`config.mk`:
```
export PLATFORM = ihp-sg13g2
export DESIGN_NAME = pipe_ctrl_unit
export DESIGN_NICKNAME = d
export VERILOG_FILES = /design/src/rtl/pipe_ctrl_pkg.sv /design/src/rtl/pipe_ctrl_unit_decode.sv /design/src/rtl/pipe_ctrl_unit.sv
export SDC_FILE = /design/constraint.sdc
export NUM_CORES = 1
export LEC_CHECK = 0
export BUFFER_PORTS_ARGS = -buffer_cell sg13g2_buf_4
export CAP_MARGIN = 10
export CELL_PAD_IN_SITES_DETAIL_PLACEMENT = 1
export CELL_PAD_IN_SITES_GLOBAL_PLACEMENT = 1
export CORE_ASPECT_RATIO = 0.8
export CORE_MARGIN = 22
export CORE_UTILIZATION = 45
export CTS_CLUSTER_SIZE = 8
export DETAILED_ROUTE_END_ITERATION = 12
export PLACE_DENSITY = 0.89
export SYNTH_ARGS = -nofsm -noshare
export SYNTH_HDL_FRONTEND = slang
export SYNTH_SLANG_ARGS = --single-unit
```
`constraint.sdc`:
```
create_clock -name clk -period 2.5 [get_ports clk]
set_clock_uncertainty 0.2 [all_clocks]
set_input_delay 0.375 -clock clk [delete_from_list [all_inputs] [get_ports clk]]
set_output_delay 0.375 -clock clk [all_outputs]
set_load 0.1 [all_outputs]
```
`src/rtl/pipe_ctrl_pkg.sv`:
```
// -----------------------------------------------------------------------------
// pipe_ctrl_pkg
// Shared definitions for the pipelined control unit:
//   - RV32 base opcodes handled by the decoder
//   - ALU control codes and forwarding select codes
//   - control bundle carried through ID/EX, plus the trimmed MEM and WB
//     stage records carried through EX/MEM and MEM/WB
//   - small helpers for ALU-op selection and hazard source matching
// -----------------------------------------------------------------------------
package pipe_ctrl_pkg;

    localparam int CTRL_REG_AW = 5;
    localparam int CTRL_ALU_W  = 4;

    localparam logic [6:0] OPC_RTYPE  = 7'b0110011;
    localparam logic [6:0] OPC_LOAD   = 7'b0000011;
    localparam logic [6:0] OPC_OPIMM  = 7'b0010011;
    localparam logic [6:0] OPC_JALR   = 7'b1100111;
    localparam logic [6:0] OPC_STORE  = 7'b0100011;
    localparam logic [6:0] OPC_BRANCH = 7'b1100011;
    localparam logic [6:0] OPC_JAL    = 7'b1101111;
    localparam logic [6:0] OPC_LUI    = 7'b0110111;
    localparam logic [6:0] OPC_AUIPC  = 7'b0010111;

    localparam logic [CTRL_ALU_W-1:0] ALU_AND    = 4'b0000;
    localparam logic [CTRL_ALU_W-1:0] ALU_OR     = 4'b0001;
    localparam logic [CTRL_ALU_W-1:0] ALU_ADD    = 4'b0010;
    localparam logic [CTRL_ALU_W-1:0] ALU_SLL    = 4'b0011;
    localparam logic [CTRL_ALU_W-1:0] ALU_SLT    = 4'b0100;
    localparam logic [CTRL_ALU_W-1:0] ALU_SLTU   = 4'b0101;
    localparam logic [CTRL_ALU_W-1:0] ALU_SUB    = 4'b0110;
    localparam logic [CTRL_ALU_W-1:0] ALU_SRL    = 4'b0111;
    localparam logic [CTRL_ALU_W-1:0] ALU_SRA    = 4'b1000;
    localparam logic [CTRL_ALU_W-1:0] ALU_PASS_B = 4'b1001;

    localparam logic [1:0] FWD_NONE = 2'b00;
    localparam logic [1:0] FWD_WB   = 2'b01;
    localparam logic [1:0] FWD_MEM  = 2'b10;

    typedef struct packed {
        logic [CTRL_ALU_W-1:0]  alu_ctrl;
        logic                   alu_src;
        logic                   branch;
        logic                   jump;
        logic                   jump_return;
        logic                   as_byte;
        logic                   as_unsigned;
        logic [2:0]             b_type;
        logic                   mem_read;
        logic                   mem_write;
        logic                   reg_write;
        logic                   mem_to_reg;
        logic [CTRL_REG_AW-1:0] rd;
        logic [CTRL_REG_AW-1:0] rs1;
        logic [CTRL_REG_AW-1:0] rs2;
    } ctrl_bundle_t;

    typedef struct packed {
        logic                   mem_read;
        logic                   mem_write;
        logic                   reg_write;
        logic                   mem_to_reg;
        logic [CTRL_REG_AW-1:0] rd;
    } mem_stage_t;

    typedef struct packed {
        logic                   reg_write;
        logic                   mem_to_reg;
        logic [CTRL_REG_AW-1:0] rd;
    } wb_stage_t;

    localparam ctrl_bundle_t CTRL_BUBBLE = '0;
    localparam mem_stage_t   MEM_BUBBLE  = '0;
    localparam wb_stage_t    WB_BUBBLE   = '0;

    // ALU op from funct3/funct7[5]. Only register-register ops may select SUB;
    // OP-IMM has no subtract, but its shifts still honour funct7[5] (srai).
    // The ALU has no XOR code, so xor/xori fall back to ADD.
    function automatic logic [CTRL_ALU_W-1:0] alu_decode(
        input logic [2:0] funct3,
        input logic       funct7_b5,
        input logic       is_reg
    );
        logic [CTRL_ALU_W-1:0] op;
        case (funct3)
            3'b000:  op = (is_reg && funct7_b5) ? ALU_SUB : ALU_ADD;
            3'b001:  op = ALU_SLL;
            3'b010:  op = ALU_SLT;
            3'b011:  op = ALU_SLTU;
            3'b101:  op = funct7_b5 ? ALU_SRA : ALU_SRL;
            3'b110:  op = ALU_OR;
            3'b111:  op = ALU_AND;
            default: op = ALU_ADD;
        endcase
        return op;
    endfunction

    // True when a non-zero destination matches any source the ID instruction
    // actually reads.
    function automatic logic src_hit(
        input logic [CTRL_REG_AW-1:0] rd,
        input logic [CTRL_REG_AW-1:0] rs1,
        input logic [CTRL_REG_AW-1:0] rs2,
        input logic                   rs1_used,
        input logic                   rs2_used
    );
        return (rd != '0) && ((rs1_used && (rd == rs1)) || (rs2_used && (rd == rs2)));
    endfunction

    function automatic mem_stage_t to_mem(input ctrl_bundle_t b);
        mem_stage_t m;
        m.mem_read   = b.mem_read;
        m.mem_write  = b.mem_write;
        m.reg_write  = b.reg_write;
        m.mem_to_reg = b.mem_to_reg;
        m.rd         = b.rd;
        return m;
    endfunction

    function automatic wb_stage_t to_wb(input mem_stage_t m);
        wb_stage_t w;
        w.reg_write  = m.reg_write;
        w.mem_to_reg = m.mem_to_reg;
        w.rd         = m.rd;
        return w;
    endfunction

endpackage

```
`src/rtl/pipe_ctrl_unit_decode.sv`:
```
// -----------------------------------------------------------------------------
// ctrl_decode
// Purely combinational ID-stage decode of one instruction into a control
// bundle plus rs1/rs2 "used" flags for hazard detection.
//   instr        in   32  instruction held in IF/ID
//   instr_valid  in   1   0 forces a bubble
//   bundle       out  ctrl_bundle_t  decoded controls; rd/rs fields are zeroed
//                     when the instruction does not write/read them
//   rs1_used     out  1   instruction reads rs1
//   rs2_used     out  1   instruction reads rs2
// -----------------------------------------------------------------------------
module ctrl_decode
    import pipe_ctrl_pkg::*;
(
    input  logic [31:0]  instr,
    input  logic         instr_valid,
    output ctrl_bundle_t bundle,
    output logic         rs1_used,
    output logic         rs2_used
);

    logic [6:0] opcode;
    logic [2:0] funct3;
    logic       funct7_b5;

    assign opcode    = instr[6:0];
    assign funct3    = instr[14:12];
    assign funct7_b5 = instr[30];

    // Remaining funct7/immediate bits carry no control information.
    logic unused_instr_bits;
    assign unused_instr_bits = ^{instr[31], instr[29:25]};

    always_comb begin
        bundle   = CTRL_BUBBLE;
        rs1_used = 1'b0;
        rs2_used = 1'b0;

        if (instr_valid) begin
            case (opcode)
                OPC_RTYPE: begin
                    bundle.alu_ctrl  = alu_decode(funct3, funct7_b5, 1'b1);
                    bundle.reg_write = 1'b1;
                    rs1_used         = 1'b1;
                    rs2_used         = 1'b1;
                end
                OPC_OPIMM: begin
                    bundle.alu_ctrl  = alu_decode(funct3, funct7_b5, 1'b0);
                    bundle.alu_src   = 1'b1;
                    bundle.reg_write = 1'b1;
                    rs1_used         = 1'b1;
                end
                OPC_LOAD: begin
                    bundle.alu_ctrl    = ALU_ADD;
                    bundle.alu_src     = 1'b1;
                    bundle.mem_read    = 1'b1;
                    bundle.reg_write   = 1'b1;
                    bundle.mem_to_reg  = 1'b1;
                    bundle.as_byte     = (funct3[1:0] == 2'b00);
                    bundle.as_unsigned = funct3[2];
                    rs1_used           = 1'b1;
                end
                OPC_STORE: begin
                    bundle.alu_ctrl  = ALU_ADD;
                    bundle.alu_src   = 1'b1;
                    bundle.mem_write = 1'b1;
                    bundle.as_byte   = (funct3[1:0] == 2'b00);
                    rs1_used         = 1'b1;
                    rs2_used         = 1'b1;
                end
                OPC_BRANCH: begin
                    bundle.alu_ctrl = ALU_SUB;
                    bundle.branch   = 1'b1;
                    bundle.b_type   = funct3;
                    rs1_used        = 1'b1;
                    rs2_used        = 1'b1;
                end
                OPC_JAL: begin
                    bundle.alu_ctrl  = ALU_ADD;
                    bundle.jump      = 1'b1;
                    bundle.reg_write = 1'b1;
                end
                OPC_JALR: begin
                    bundle.alu_ctrl    = ALU_ADD;
                    bundle.alu_src     = 1'b1;
                    bundle.jump        = 1'b1;
                    bundle.jump_return = 1'b1;
                    bundle.reg_write   = 1'b1;
                    rs1_used           = 1'b1;
                end
                OPC_LUI: begin
                    bundle.alu_ctrl  = ALU_PASS_B;
                    bundle.alu_src   = 1'b1;
                    bundle.reg_write = 1'b1;
                end
                OPC_AUIPC: begin
                    bundle.alu_ctrl  = ALU_ADD;
                    bundle.alu_src   = 1'b1;
                    bundle.reg_write = 1'b1;
                end
                default: begin
                    bundle = CTRL_BUBBLE;
                end
            endcase
        end

        // Zeroed address fields keep hazard and forwarding compares honest
        // for operands the instruction never touches.
        bundle.rd  = bundle.reg_write ? instr[11:7]  : '0;
        bundle.rs1 = rs1_used         ? instr[19:15] : '0;
        bundle.rs2 = rs2_used         ? instr[24:20] : '0;
    end

endmodule

```
`src/rtl/pipe_ctrl_unit.sv`:
```
// -----------------------------------------------------------------------------
// pipe_ctrl_unit
// Pipelined control: decodes the ID instruction, carries its controls through
// ID/EX, EX/MEM and MEM/WB, raises hazard stalls and inserts bubbles.
// Build option: PIPE_CTRL_FWD_EN
//   defined   - fwd_a/fwd_b select EX/MEM or MEM/WB results; only load-use
//               stalls
//   undefined - forwarding tied off; any RAW against ID/EX or EX/MEM stalls
// Ports:
//   clk, rst_n            clock, async active-low reset
//   instr, instr_valid    IF/ID instruction and its valid
//   stall_ext             external hold, freezes all control stages
//   flush                 squash ID (taken branch/jump in EX)
//   hazard_stall          hold PC and IF/ID this cycle
//   ex_*                  ID/EX controls for the EX stage
//   mem_read/mem_write/mem_rd     EX/MEM controls
//   wb_reg_write/wb_mem_to_reg/wb_rd  MEM/WB controls
//   fwd_a, fwd_b          00 regfile, 01 WB value, 10 MEM value
// -----------------------------------------------------------------------------
module pipe_ctrl_unit
    import pipe_ctrl_pkg::*;
#(
    parameter int XLEN      = 32,
    parameter int REG_AW    = CTRL_REG_AW,
    parameter int ALUCTRL_W = CTRL_ALU_W
) (
    input  logic                 clk,
    input  logic                 rst_n,
    input  logic [31:0]          instr,
    input  logic                 instr_valid,
    input  logic                 stall_ext,
    input  logic                 flush,
    output logic                 hazard_stall,
    output logic [ALUCTRL_W-1:0] ex_alu_ctrl,
    output logic                 ex_alu_src,
    output logic                 ex_branch,
    output logic                 ex_jump,
    output logic                 ex_jump_return,
    output logic                 ex_as_byte,
    output logic                 ex_as_unsigned,
    output logic [2:0]           ex_b_type,
    output logic [REG_AW-1:0]    ex_rs1,
    output logic [REG_AW-1:0]    ex_rs2,
    output logic                 mem_read,
    output logic                 mem_write,
    output logic [REG_AW-1:0]    mem_rd,
    output logic                 wb_reg_write,
    output logic                 wb_mem_to_reg,
    output logic [REG_AW-1:0]    wb_rd,
    output logic [1:0]           fwd_a,
    output logic [1:0]           fwd_b
);

    if (!(XLEN == 32 || XLEN == 64)) begin : g_xlen_bad
        $error("pipe_ctrl_unit: XLEN must be 32 or 64");
    end

    ctrl_bundle_t id_bundle;
    logic         id_rs1_used;
    logic         id_rs2_used;

    ctrl_bundle_t idex_q;
    mem_stage_t   exmem_q;
    wb_stage_t    memwb_q;

    logic load_use;
    logic hazard;

    ctrl_decode u_decode (
        .instr       (instr),
        .instr_valid (instr_valid),
        .bundle      (id_bundle),
        .rs1_used    (id_rs1_used),
        .rs2_used    (id_rs2_used)
    );

    assign load_use = idex_q.mem_read &&
                      src_hit(idex_q.rd, id_bundle.rs1, id_bundle.rs2,
                              id_rs1_used, id_rs2_used);

`ifdef PIPE_CTRL_FWD_EN
    assign hazard = load_use;
`else
    // Without forwarding, results are only visible once they leave MEM/WB
    // (write-before-read), so producers in ID/EX and EX/MEM must be waited on.
    assign hazard = load_use ||
                    (idex_q.reg_write &&
                     src_hit(idex_q.rd, id_bundle.rs1, id_bundle.rs2,
                             id_rs1_used, id_rs2_used)) ||
                    (exmem_q.reg_write &&
                     src_hit(exmem_q.rd, id_bundle.rs1, id_bundle.rs2,
                             id_rs1_used, id_rs2_used));
`endif

    // A flush discards the ID instruction anyway, so it cancels any stall.
    assign hazard_stall = stall_ext || (!flush && hazard);

    always_ff @(posedge clk or negedge rst_n) begin
        if (!rst_n) begin
            idex_q  <= CTRL_BUBBLE;
            exmem_q <= MEM_BUBBLE;
            memwb_q <= WB_BUBBLE;
        end else if (!stall_ext) begin
            exmem_q <= to_mem(idex_q);
            memwb_q <= to_wb(exmem_q);
            if (flush || hazard) begin
                idex_q <= CTRL_BUBBLE;
            end else begin
                idex_q <= id_bundle;
            end
        end
    end

`ifdef PIPE_CTRL_FWD_EN
    always_comb begin
        fwd_a = FWD_NONE;
        if (exmem_q.reg_write && (exmem_q.rd != '0) && (exmem_q.rd == idex_q.rs1)) begin
            fwd_a = FWD_MEM;
        end else if (memwb_q.reg_write && (memwb_q.rd != '0) && (memwb_q.rd == idex_q.rs1)) begin
            fwd_a = FWD_WB;
        end
    end

    always_comb begin
        fwd_b = FWD_NONE;
        if (exmem_q.reg_write && (exmem_q.rd != '0) && (exmem_q.rd == idex_q.rs2)) begin
            fwd_b = FWD_MEM;
        end else if (memwb_q.reg_write && (memwb_q.rd != '0) && (memwb_q.rd == idex_q.rs2)) begin
            fwd_b = FWD_WB;
        end
    end
`else
    assign fwd_a = FWD_NONE;
    assign fwd_b = FWD_NONE;
`endif

    assign ex_alu_ctrl    = idex_q.alu_ctrl;
    assign ex_alu_src     = idex_q.alu_src;
    assign ex_branch      = idex_q.branch;
    assign ex_jump        = idex_q.jump;
    assign ex_jump_return = idex_q.jump_return;
    assign ex_as_byte     = idex_q.as_byte;
    assign ex_as_unsigned = idex_q.as_unsigned;
    assign ex_b_type      = idex_q.b_type;
    assign ex_rs1         = idex_q.rs1;
    assign ex_rs2         = idex_q.rs2;

    assign mem_read  = exmem_q.mem_read;
    assign mem_write = exmem_q.mem_write;
    assign mem_rd    = exmem_q.rd;

    assign wb_reg_write  = memwb_q.reg_write;
    assign wb_mem_to_reg = memwb_q.mem_to_reg;
    assign wb_rd         = memwb_q.rd;

endmodule

```
Yosys cells after proc, flatten, opt, wreduce, memory -nomap -nowiden
Cells that the tools add are included.
{"block": "word_totals", "reg_bits": 48, "input_bits": 37, "out_inout_bits": 42, "wordCells": 94}
{"block": "op_classes", "n_eq_ne": 19, "n_mux": 24, "n_reduce_logical": 28}
{"operator": "two-way mux 32 bit", "n": 2}
{"operator": "one-hot mux 4 bit (7 select lines)", "n": 1}
{"operator": "one-hot mux 4 bit (6 select lines)", "n": 1}
{"operator": "== test 7 x 6 -> 1 bit (second input constant)", "n": 3}
{"operator": "== test 7 bit (second input constant)", "n": 3}
{"operator": "== test 5 bit", "n": 4}
{"operator": "one-hot mux 4 bit (5 select lines)", "n": 1}
{"operator": "two-way mux 5 bit", "n": 3}
{"operator": "== test 7 x 5 -> 1 bit (second input constant)", "n": 2}
{"operator": "two-way mux 1 bit", "n": 13}
{"operator": "OR reduction 6 bit", "n": 2}
{"operator": "logical AND 1 bit", "n": 10}
{"operator": "nonzero test 5 bit", "n": 2}
{"operator": "== test 3 bit (second input constant)", "n": 3}
{"operator": "== test 7 x 2 -> 1 bit (second input constant)", "n": 1}
{"operator": "OR reduction 7 bit", "n": 1}
{"operator": "== test 3 x 2 -> 1 bit (second input constant)", "n": 2}
{"operator": "logical OR 1 bit", "n": 6}
{"operator": "two-way mux 3 bit", "n": 2}
{"operator": "OR reduction 5 bit", "n": 1}
{"operator": "two-way mux 4 bit", "n": 1}
{"operator": "OR reduction 2 bit", "n": 2}
{"operator": "== test 3 x 1 -> 1 bit (second input constant)", "n": 1}
{"operator": "logical NOT 3 bit", "n": 1}
{"operator": "other kinds (3)", "n": 3}

Longest topological paths before layout
Gate-level depths: netlist of the first run.
{"block": "logic_depth", "word_depth": 14, "mapped_depth": 9, "ltp_nobuf": 6}

By module
A second synthesis of the first run with hierarchy kept.
{"block": "hier_totals", "hier_cells": 280, "hier_area_um2": 4835.4}
{"module": "pipe_ctrl_unit", "instances": 1, "cells_per_inst": 204, "area_per_inst_um2": 4133.2, "seq_area_each_um2": 2351.5}
{"module": "ctrl_decode", "instances": 1, "cells_per_inst": 76, "area_per_inst_um2": 702.2, "seq_area_each_um2": 0.0}

Worst setup path after synthesis of the first run
OpenSTA, ideal clock, no wires.
{"block": "synth_path", "path_type": "input port to output port", "from": "input port instr[3]", "to": "output port hazard_stall", "arrival_ns": 1.554, "path_slack_ns": 0.371, "stages": 7, "n_path_buf": 1, "path_cell_list": "or2_1 > a21o_1 > nor4_2 > nand4_1 > nand3_1 > buf_8 > a21o_1"}
{"block": "synth_between", "elab_chain_cells": 14}
{"item": "start: declaration", "line_no": "pipe_ctrl_unit.sv:29", "rtl": "input logic [31:0] instr,"}
{"item": "== test 7 x 6 -> 1 bit, or another cell as far along", "line_no": "pipe_ctrl_unit_decode.sv:40", "rtl": "case (opcode)"}
{"item": "OR reduction 6 bit (no source line) or OR reduction 3 bit (tied branches)"}
{"item": "two-way mux 1 bit", "line_no": "pipe_ctrl_unit_decode.sv:40"}
{"item": "two-way mux 1 bit", "line_no": "pipe_ctrl_unit_decode.sv:39", "rtl": "if (instr_valid) begin"}
{"item": "two-way mux 5 bit (on tied branches)", "line_no": "pipe_ctrl_unit_decode.sv:110, pipe_ctrl_unit_decode.sv:111"}
{"item": "== test 5 bit", "line_no": "pipe_ctrl_pkg.sv:107", "rtl": "return (rd != '0) && ((rs1_used && (rd == rs1)) || (rs2_used && (rd == rs2)));"}
{"item": "logical AND 1 bit", "line_no": "pipe_ctrl_pkg.sv:107"}
{"item": "logical OR 1 bit", "line_no": "pipe_ctrl_pkg.sv:107"}
{"item": "logical AND 1 bit", "line_no": "pipe_ctrl_pkg.sv:107"}
{"item": "logical AND 1 bit (on tied branches)", "line_no": "pipe_ctrl_unit.sv:77, pipe_ctrl_unit.sv:87"}
{"item": "logical OR 1 bit", "line_no": "pipe_ctrl_unit.sv:86", "rtl": "assign hazard = load_use ||"}
{"item": "logical OR 1 bit (*)", "line_no": "pipe_ctrl_unit.sv:89", "rtl": "id_rs1_used, id_rs2_used)) ||"}
{"item": "logical AND 1 bit (*)", "line_no": "pipe_ctrl_unit.sv:96", "rtl": "assign hazard_stall = stall_ext || (!flush && hazard);"}
{"item": "logical OR 1 bit (*)", "line_no": "pipe_ctrl_unit.sv:96"}
{"item": "end: declaration", "line_no": "pipe_ctrl_unit.sv:33", "rtl": "output logic hazard_stall,"}
Every way passes the cells marked *; elsewhere a longest branch is shown, timed or not.

Worst setup path after layout of the first run
{"block": "layout_path", "from": "register idex_q[12] (netlist bit)", "to": "output port hazard_stall"}
{"block": "layout_between", "elab_chain_cells": 9}
{"item": "start: declaration", "line_no": "pipe_ctrl_unit.sv:62", "rtl": "ctrl_bundle_t idex_q;"}
{"item": "start signal: assignment", "line_no": "pipe_ctrl_unit.sv:109", "rtl": "idex_q <= id_bundle;"}
{"item": "== test 5 bit", "line_no": "pipe_ctrl_pkg.sv:107"}
{"item": "logical AND 1 bit", "line_no": "pipe_ctrl_pkg.sv:107"}
{"item": "logical OR 1 bit", "line_no": "pipe_ctrl_pkg.sv:107"}
{"item": "logical AND 1 bit (*)", "line_no": "pipe_ctrl_pkg.sv:107"}
{"item": "logical AND 1 bit (on tied branches)", "line_no": "pipe_ctrl_unit.sv:77, pipe_ctrl_unit.sv:87"}
{"item": "logical OR 1 bit (*)", "line_no": "pipe_ctrl_unit.sv:86"}
{"item": "logical OR 1 bit (*)", "line_no": "pipe_ctrl_unit.sv:89"}
{"item": "logical AND 1 bit (*)", "line_no": "pipe_ctrl_unit.sv:96"}
{"item": "logical OR 1 bit (*)", "line_no": "pipe_ctrl_unit.sv:96"}
Marks and branches as above.

==> metrics.md, run 1 <==
| Metric | Value |
|---|---|
| Crit path top cell by count | `o21ai_1` |
| Nets@finish | `slightly above 400` |
| Core Box Area | `10500 µm²` |
| Synthesized instance count | `~310` |
| WL/cell | `30.1 µm` |
| I/O pin total | `between 70 and 80` |
| Iter 0 DRT Violations | `130` |
| Clock Path Buffers | `2` |
| Achievable Freq | `approximately 490 MHz` |
| Cell Int Power | `between 1000 and 1500 µW` |
| Mapped Avg Cell Area | `15.7 µm²` |
| Register bit total from synthesis | `46` |
| Via-to-Cell Ratio | `~6.3` |
| Max Transition Viols Final | `0` |
| First-pass GRT wire length | `between 15 and 20 mm` |
| Hold WS | `around 95 ps` |
| Minimum clock period | `2050 ps` |
| RSZ-0062 raised after global routing | `no` |
| Hold Crit Endpoint | `wb_reg_write` |
| Number of flip-flops in the largest register | `8` |
| Drt pass-1 iters | `4` |
| Grt total ovfl | `0` |
| Hold_buf cts | `0` |
| Die Ht | `~140 µm` |
| Final period util | `roughly four fifths` |
| VDD IR-drop max | `approximately 2.8 mV` |
| Syn Std Cell Area | `about 4800 µm²` |
| Critical Path Fanout Max | `5` |
| Ant. Diodes | `0` |
| FF-to-FF End | `ex_as_unsigned` |
| Hold crit path type | `reg2reg` |
| Comb power frac | `9.6%` |
| Cell Rows | `24` |
| Die W | `~160 µm` |
| Worst slew pin tran | `around 380 ps` |
| Initial antenna violation count | `0` |
| Sequential element share of the synthesized area | `between 40% and 50%` |
| Clk pin slew, worst setup/hold paths | `about 40 ps` |
| Multi-input gate area | `about 2100 µm²` |
| Final wirelength | `around 11 mm` |
| Leakage power | `between 0.2 and 0.3 µW` |
| Clock sink total | `46` |
| Register Area | `roughly 2300 µm²` |
| Max-fanout violation count | `0` |
| TritonCTS clock tree | `done` |
| Top reg by flops | `idex_q` |
| Final setup violation count | `0` |
| DR DRC count | `0` |
| Final Core Density | `55.3%` |
| Detailed Place HPWL | `9.39 mm` |
| TritonCTS Buffers | `9` |
| Fill count | `700` |
| Post-CTS sizing | `0` |
| Launch point of the worst hold path | `wb_reg_write` |
| Crit end category | `output port` |
| Setup Buffers After CTS | `0` |
| Seq pwr share | `a little under 70%` |
| Worst Reg-to-Reg Cells | `9` |
| Initial Util | `between 40 and 50%` |
| Post-synthesis to final-layout area growth | `20.5%` |
| Port bufs | `about 70` |
| Kind of critical path | `reg2out` |
| Max-Cap Viols | `0` |
| Tapcells | `0` |
| Clk pwr share | `a little over a fifth` |
| Count of synthesis-stage warnings from yosys | `1` |
| Clock latency on the worst-skew pair | `230 ps` |
| GPL Wtd Cong | `about 0.54` |
| Pwr Total | `roughly 1400 µW` |
| DR vias | `approximately 2400` |
| Synth unique cells | `30` |
| Final number of hold-violating endpoints | `0` |
| Final TNS setup | `0 ps` |
| Switching share of power | `between 10% and 20%` |
| Crit-path cells | `or4_1, o21ai_1, nor3_1, o21ai_1, nand3_1, a21o_1, buf_4` |
| Vias in the first global route | `about 2600` |
| Hold Path Stages | `2` |
| Share of cells above drive strength 1 | `21.4%` |
| Outcome | `finished clean` |
| CTS HTree Levels | `3` |
| Total GRT Usage | `around 7.2%` |
| R2r setup slk | `about 570 ps` |
| Worst r2r src | `idex_q[12]` |
| Psw | `252 µW` |
| Pin count of the biggest net entering global routing | `9` |
| Crit-path max cell delay | `about 240 ps` |
| Critical path arrival | `roughly 1500 ps` |
| Antenna Nets Post-Route | `0` |
| Max-slew headroom | `a little over four fifths` |
| Worst EP required | `1920 ps` |
| Die area | `about 22000 µm²` |
| Power per cell area | `~250 nW/µm²` |
| CP max-delay cell | `dfrbpq_1` |
| CP Launch Type | `register` |
| Clock root buffer | `buf_4` |
-- power by group through the flow --
stage          Sequential, µW  Combinational (µW)  Clock, µW
2_1_floorplan            1020                69.4          0
3_5_place_dp             1010                 138          0
3_3_place_gp             1010                 133          0
5_1_grt                   998                 149        329
4_1_cts                   999                 138        304
6_report                  999                 138        298
-- worst max-delay path, delay by kind of cell, from the launching register on --
kind	cells	cell delay, ps
and+or+nand+nor	3	450
AOI/OAI and AO/OA	3	410
DFF	1	240
buffers and inverters	1	140
-- per-stage QoR --
| stage | area, µm² | setup WS (ps) | std cells |
|---|---|---|---|
| 5_1_grt | 5780 | 359 | 374 |
| 2_1_floorplan | 4820 | 371 | 309 |
| 4_1_cts | 5780 | 460 | 374 |
| 6_report | 5780 | 454 | 374 |
| 3_3_place_gp | 5640 | 408 | 363 |
| 3_5_place_dp | 5640 | 334 | 363 |
-- cell type report --
| type | count | area share (%) |
|---|---|---|
| Tie cell | 4 | 0.502 |
| Clock buffer | 9 | 2.26 |
| Clock inverter | 2 | 0.188 |
| Inverter | 7 | 0.659 |
| Sequential cell | 46 | 39.0 |
| Timing Repair Buffer | 94 | 20.3 |
| Multi-Input combinational cell | 212 | 37.1 |
-- cells in the mapped netlist --
master,n,area share [%]
nor2_1,9,1.4
nor4_1,3,0.68
xnor2_1,10,3.0
dfrbpq_1,46,47
a21o_1,5,1.3
xor2_1,10,3.0
nand3_1,17,3.2
buf_16,1,0.95
nor4_2,1,0.45
nor2b_1,4,0.76
buf_1,36,5.4
nand2_2,1,0.23
or2_1,5,0.95
nor2_2,1,0.23
mux2_1,13,4.9
nand3b_1,1,0.26
buf_8,1,0.49
buf_4,1,0.30
o21ai_1,43,8.1
or4_1,2,0.61
and2_1,5,0.95
and3_1,3,0.79
buf_2,1,0.19
tielo,1,0.15
inv_1,7,0.79
a21oi_1,5,0.95
nand4_1,17,3.9
nand2b_1,3,0.57
nand2_1,47,7.1
nor3_1,7,1.3
-- logic make-up after synthesis --
kind of cell | share of synthesized area (%)
XOR/XNOR | 6.05
multiplexers | 4.92
flip-flops | 47.0
buffers and inverters | 8.17
AND/OR/NAND/NOR | 23.3
AO/OA/AOI/OAI | 10.4
other | 0.151
-- metal layers --
metal	global-route usage (%)	vias to the layer above	routed length, µm
Metal1	-	1195	-
Metal3	11.7	52	5250
Metal5	0	-	0
Metal2	17.7	1123	5680
Metal4	0.242	0	350
-- worst max path at each step --
stage,from,to,slack (ps),depth (start not counted)
floorplan,instr[3],hazard_stall,370,7
global placement,instr[3],ex_as_unsigned,410,10
detailed placement,instr[3],ex_as_unsigned,330,10
CTS,idex_q[12],hazard_stall,460,7
global route,idex_q[13],hazard_stall,360,7
finish,idex_q[12],hazard_stall,450,7
-- placed cells by master, fill, tap and decap left out --
| master | netlist | layout |
|---|---|---|
| and2_1 | 5 | 5 |
| nand3_1 | 17 | 17 |
| buf_4 | 1 | 77 |
| xnor2_1 | 10 | 10 |
| nor2_1 | 9 | 9 |
| nor2_2 | 1 | 1 |
| inv_1 | 7 | 9 |
| or2_1 | 5 | 5 |
| o21ai_1 | 43 | 43 |
| nor2b_1 | 4 | 4 |
| buf_1 | 36 | 26 |
| a21o_1 | 5 | 5 |
| a21oi_1 | 5 | 5 |
| mux2_1 | 13 | 13 |
| nor4_1 | 3 | 3 |
| nand4_1 | 17 | 17 |
| and3_1 | 3 | 3 |
| nand2b_1 | 3 | 3 |
| nand3b_1 | 1 | 1 |
| tielo | 1 | 4 |
| nand2_1 | 47 | 47 |
| nor4_2 | 1 | 1 |
| xor2_1 | 10 | 10 |
| nand2_2 | 1 | 1 |
| or4_1 | 2 | 2 |
| nor3_1 | 7 | 7 |
| dfrbpq_1 | 46 | 46 |
Power figures use the tool's default switching activity.
==> run 2, diff against run 1 <==
CORE_UTILIZATION = 42   (was 45)
PLACE_DENSITY = 0.83   (was 0.89)
clock period = 2.03 ns   (was 2.5 ns; I/O delays follow)
==> metrics.md, run 2 (synthesis gave the netlist of run 1 again) <==
| Metric | Value |
|---|---|
| Outcome | `finished clean` |
| Critical Path Fanout Max | `5 (unchanged)` |
| Post-synthesis to final-layout area growth | `21.8%` |
| Initial antenna violation count | `0 (unchanged)` |
| Worst setup margin | `54.9 ps (-399 ps)` |
| Core Box Area | `11200 µm² (+7.6%)` |
| Final Core Density | `51.9% (-3.4 points)` |
| Crit end category | `output port` |
| TritonCTS Buffers | `9 (unchanged)` |
| Ant. Diodes | `0 (unchanged)` |
| Vias in the first global route | `2515 (-3.4%)` |
| Placed Area | `5660 µm² (+0.42%)` |
| Clock latency on the worst-skew pair | `230 ps (about the same)` |
| Final wirelength | `11.5 mm (+1.8%)` |
| DR vias | `2309 (-2.6%)` |
| CP Launch Type | `register` |
| Port bufs | `68 (unchanged)` |
| Critical path arrival | `1470 ps (about the same)` |
| Via-to-Cell Ratio | `6.11 (-3.6%)` |
| First-pass GRT wire length | `17.2 mm (-2.2%)` |
| Worst EP required | `1530 ps (-390 ps)` |
| Cell family with most CP delay | `simple AND/OR/NAND/NOR gates` |
| Pin count of the biggest net entering global routing | `9 (unchanged)` |
| I/O pin total | `79 (unchanged)` |
| Clock root buffer | `buf_4` |
| Die W | `163 µm (+2.5%)` |
| Die area | `22800 µm² (+5.0%)` |
| CTS HTree Levels | `3 (unchanged)` |
| Antenna Nets Post-Route | `0 (unchanged)` |
| CP max-delay cell | `or4_1` |
| Hold crit path type | `in2reg` |
| Crit-path max cell delay | `230 ps (about the same)` |
| Commonest non-fill, non-tap cell in the layout | `buf_4` |
| Cell Rows | `25 (+4.2%)` |
| Hold_buf cts | `0 (unchanged)` |
| TritonCTS clock tree | `done` |
| Grt total ovfl | `0 (unchanged)` |
| Crit-path cells | `or4_1, o21ai_1, nor3_1, o21ai_1, nand3_1, a21o_1, buf_8` |
| Pre-CTS setup slack | `171 ps (-163 ps)` |
| Cell count along the critical path | `7 (unchanged)` |
| Max-Cap Viols | `0 (unchanged)` |
| Max-fanout violation count | `0 (unchanged)` |
| Minimum clock period | `a little under 2000 ps` |
| Max-slew headroom | `86.9% (+2.0 points)` |
| Finished Cell Area | `5840 µm² (+1.0%)` |
| DR DRC count | `0 (unchanged)` |
| Share of cells above drive strength 1 | `23.0% (+1.6 points)` |
| Max Transition Viols Final | `0 (unchanged)` |
| Worst slew pin tran | `329 ps (-51.2 ps)` |
| Leakage power | `0.339 µW (+17%)` |
| Pwr Total | `1770 µW (+23%)` |
| Crit path top cell by count | `o21ai_1` |
| Final number of hold-violating endpoints | `0 (unchanged)` |
| Nets@finish | `415 (+0.97%)` |
| Detailed Place HPWL | `9.45 mm (+0.55%)` |
| Kind of critical path | `reg2out` |
| GPL Wtd Cong | `0.523 (-2.3%)` |
| Drt pass-1 iters | `4 (unchanged)` |
| Power per cell area | `303 nW/µm² (+22%)` |
| WL/cell | `30.4 µm (+0.68%)` |
| Clock Path Buffers | `2 (unchanged)` |
| Initial Util | `42.6% (-3.3 points)` |
| Top reg by flops | `idex_q` |
| Hold Path Stages | `3 (+1)` |
| Hold WS | `46.3 ps (-49.1 ps)` |
| VDD IR-drop max | `3.01 mV (+6.4%)` |
| Clock sink total | `46 (unchanged)` |
| CP Buf/Inv Count | `1 (unchanged)` |
| Most frequent cells in the layout | `buf_4 (76), nand2_1 (47), o21ai_1 (43)` |
| Clk pin slew, worst setup/hold paths | `50 ps (about the same)` |
| Iter 0 DRT Violations | `96 (-26%)` |
| Tapcells | `0 (unchanged)` |
| Die Ht | `140 µm (+2.4%)` |
| Achievable Freq | `~500 MHz` |
| Number of flip-flops in the largest register | `8 (unchanged)` |
| Final period util | `a little over nine tenths` |
| Total GRT Usage | `6.76% (-0.42 points)` |
| Worst Reg-to-Reg Cells | `9 (unchanged)` |
| Final setup violation count | `0 (unchanged)` |
-- run 2: cell count changes in the layout (fill, tap and decap cells not counted), sizes merged --
cell,delta
buf,+4
-- run 2: worst paths after layout --
| check | start | endpoint | slack, ps |
|---|---|---|---|
| worst max register to register | idex_q[12] | idex_q[11] | 200 |
| worst min-delay path | instr[11] | idex_q[14] | 50 |
| min in group asynchronous | rst_n | ex_rs2[4] | 80 |
| max in group asynchronous | rst_n | ex_rs2[1] | 1030 |
| worst max-delay path | idex_q[12] | hazard_stall | 50 |
| worst min register to register | idex_q[17] | idex_q[17] | 90 |
-- run 2: worst min-delay path, delay by kind of cell --
family	cells	cell delay (ps)
buffers and inverters	1	60
AO/OA/AOI/OAI	1	50
AND/OR/NAND/NOR	1	40
-- run 2: per-layer routing --
metal	up-vias	global-route usage, %	wire length, µm
Metal5	-	0	0
Metal4	0	0	145
Metal3	24	11.2	5300
Metal2	1083	16.5	6030
Metal1	1202	-	-
-- run 2: layout make-up --
type                    count  area [µm²]
tie cells                   4        29.0
clock buffers               9         131
fillers                   758        5410
clock inverters             2        10.9
repair buffers             98        1220
multi-input cells         212        2160
flip-flops and latches     46        2260
inverters                   7        38.1
-- run 2: power breakdown --
part           switching (µW)  total (µW)  internal, µW
Clock                     198         364           166
Combinational             106         172          66.1
Sequential               3.27        1230          1230
Total                     307        1770          1460
-- run 2: what timing repair did --
item                                    in CTS  in global routing
endpoints found under the setup margin       0                  1
gates resized for setup                      0                  7
setup buffers                                0                  1
-- run 2: metrics by stage --
step	std cells	TNS, ps
6_report	378	0
3_5_place_dp	366	0
4_1_cts	377	0
3_3_place_gp	366	0
5_1_grt	378	-26.8
2_1_floorplan	309	0
==> run 3, diff against run 2 <==
--- a/constraint.sdc
+++ b/constraint.sdc
@@ -4,2 +4,2 @@
 set_output_delay 0.3045 -clock clk [all_outputs]
-set_load 0.1 [all_outputs]
+set_load 0.01 [all_outputs]
==> metrics.md, run 3 (synthesis gave the netlist of run 1 again) <==
| Metric | Value |
|---|---|
| Max-fanout violation count | `0 (unchanged)` |
| CP Launch Type | `register` |
| WL/cell | `29.5 µm (-2.7%)` |
| TritonCTS Buffers | `9 (unchanged)` |
| Port bufs | `68 (unchanged)` |
| Leakage power | `0.338 µW (-0.51%)` |
| Clock latency on the worst-skew pair | `230 ps (about the same)` |
| Hold_buf cts | `0 (unchanged)` |
| Minimum clock period | `1920 ps (-55.2 ps)` |
| Worst slew pin tran | `327 ps (-2.03 ps)` |
| Final TNS setup | `0 ps (unchanged)` |
| Core Box Area | `11200 µm² (unchanged)` |
| Via-to-Cell Ratio | `6.08 (-0.43%)` |
| Critical Path Fanout Max | `5 (unchanged)` |
| Critical path arrival | `1420 ps (-50 ps)` |
| Achievable Freq | `521 MHz (+2.9%)` |
| Clock sink total | `46 (unchanged)` |
| Hold crit path type | `in2reg` |
| RSZ-0062 raised after global routing | `no` |
| Crit end category | `output port` |
| Max-slew headroom | `87.0% (about the same)` |
| Vias in the first global route | `2531 (+0.64%)` |
| Pre-CTS setup slack | `203 ps (+32.2 ps)` |
| Iter 0 DRT Violations | `91 (-5.2%)` |
| Total GRT Usage | `6.78% (+0.013 points)` |
| Number of flip-flops in the largest register | `8 (unchanged)` |
| Nets@finish | `415 (unchanged)` |
| Top reg by flops | `idex_q` |
| VDD IR-drop max | `14.6 mV (+390%)` |
| Detailed Place HPWL | `9.42 mm (-0.26%)` |
| DR DRC count | `0 (unchanged)` |
| Kind of critical path | `reg2out` |
| Ant. Diodes | `0 (unchanged)` |
| Drt pass-1 iters | `4 (unchanged)` |
| Pwr Total | `1730 µW (-2.2%)` |
| Cell Rows | `25 (unchanged)` |
| Clock root buffer | `buf_4` |
| Antenna Nets Post-Route | `0 (unchanged)` |
| First-pass GRT wire length | `17.2 mm (about the same)` |
| Die Ht | `140 µm (unchanged)` |
| Pin count of the biggest net entering global routing | `9 (unchanged)` |
| Power per cell area | `298 nW/µm² (-1.7%)` |
| Grt total ovfl | `0 (unchanged)` |
| Final number of hold-violating endpoints | `0 (unchanged)` |
| Worst setup margin | `110 ps (+55.2 ps)` |
| Clock Path Buffers | `2 (unchanged)` |
| Initial Util | `42.6% (unchanged)` |
| Worst EP required | `1530 ps (about the same)` |
| Commonest non-fill, non-tap cell in the layout | `buf_4` |
| DR vias | `2299 (-0.43%)` |
| I/O pin total | `79 (unchanged)` |
| Final setup violation count | `0 (unchanged)` |
| Tapcells | `0 (unchanged)` |
| Final period util | `94.6% (-2.7 points)` |
| Die W | `163 µm (unchanged)` |
| TritonCTS clock tree | `done` |
| Share of cells above drive strength 1 | `21.4% (-1.6 points)` |
| Final wirelength | `11.2 mm (-2.7%)` |
| Max Transition Viols Final | `0 (unchanged)` |
| Post-synthesis to final-layout area growth | `21.2%` |
| Initial antenna violation count | `0 (unchanged)` |
| GPL Wtd Cong | `0.524 (+0.29%)` |
| Max-Cap Viols | `0 (unchanged)` |
| Die area | `22800 µm² (unchanged)` |
| CTS HTree Levels | `3 (unchanged)` |
| Most frequent cells in the layout | `buf_4 (77), nand2_1 (47), dfrbpq_1 (46)` |
| Clk pin slew, worst setup/hold paths | `50 ps (about the same)` |
| Outcome | `finished clean` |
==> run 3: cell count changes in the layout (fill, tap and decap cells not counted) <==
cell      delta
nor4_1       +1
buf_4        +1
nor4_2       -1
buf_8        -1
dfrbpq_1     +5
dfrbpq_2     -5
==> run 3: layer usage <==
metal	wire [µm]	up-vias	global-route usage, %
Metal5	0	-	0
Metal2	5770	1070	16.1
Metal1	-	1210	-
Metal4	107	0	0
Metal3	5290	19	11.5
==> run 3: area by class of cell <==
class | instances | area (µm²)
tie cells | 4 | 29.0
clock buffers | 9 | 131
fillers | 768 | 5440
flip-flops and latches | 46 | 2250
multi-input cells | 212 | 2140
clock inverters | 2 | 10.9
repair buffers | 98 | 1210
inverters | 7 | 38.1
==> run 3: through the flow <==
step / cells / utilization (%) / cell area [µm²] / hold WS [ps]
4_1_cts: 377 / 51.6 / 5810 / 48.0
6_report: 378 / 51.7 / 5810 / 57.5
3_3_place_gp: 366 / 50.4 / 5660 / 81.1
5_1_grt: 378 / 51.7 / 5810 / 35.4
2_1_floorplan: 309 / - / 4820 / 65.0
3_5_place_dp: 366 / 50.4 / 5660 / 86.1
==> run 3: report_power, final <==
part	switching [µW]	total, µW	internal, µW
registers	3.21	1230	1230
logic	75.9	140	64.4
clock network	192	358	166
==> run 3: repair_timing <==
item | in CTS | in global routing
endpoints found under the setup margin | 0 | 1
setup buffers | 0 | 1
resized for setup | 0 | 0
==> run 3: path summary, 6_finish.rpt <==
kind | endpoint | slack (ps) | startpoint | cells past startpoint
hold reg to reg | ex_alu_ctrl[0] | 100 | ex_alu_ctrl[0] | 2
hold / removal | idex_q[14] | 60 | instr[11] | 3
min in group asynchronous | wb_rd[1] | 80 | rst_n | 1
max in group asynchronous | ex_rs2[0] | 1090 | rst_n | 3
setup / recovery | hazard_stall | 110 | idex_q[12] | 7
setup reg to reg | ex_as_byte | 270 | idex_q[12] | 8
==> run 3: critical path: stages (launching register included) <==
cell and delay [ps]:
dfrbpq_1 240, or4_1 240, o21ai_1 140, nor3_1 90, o21ai_1 130, nand3_1 120
a21o_1 150, buf_4 80
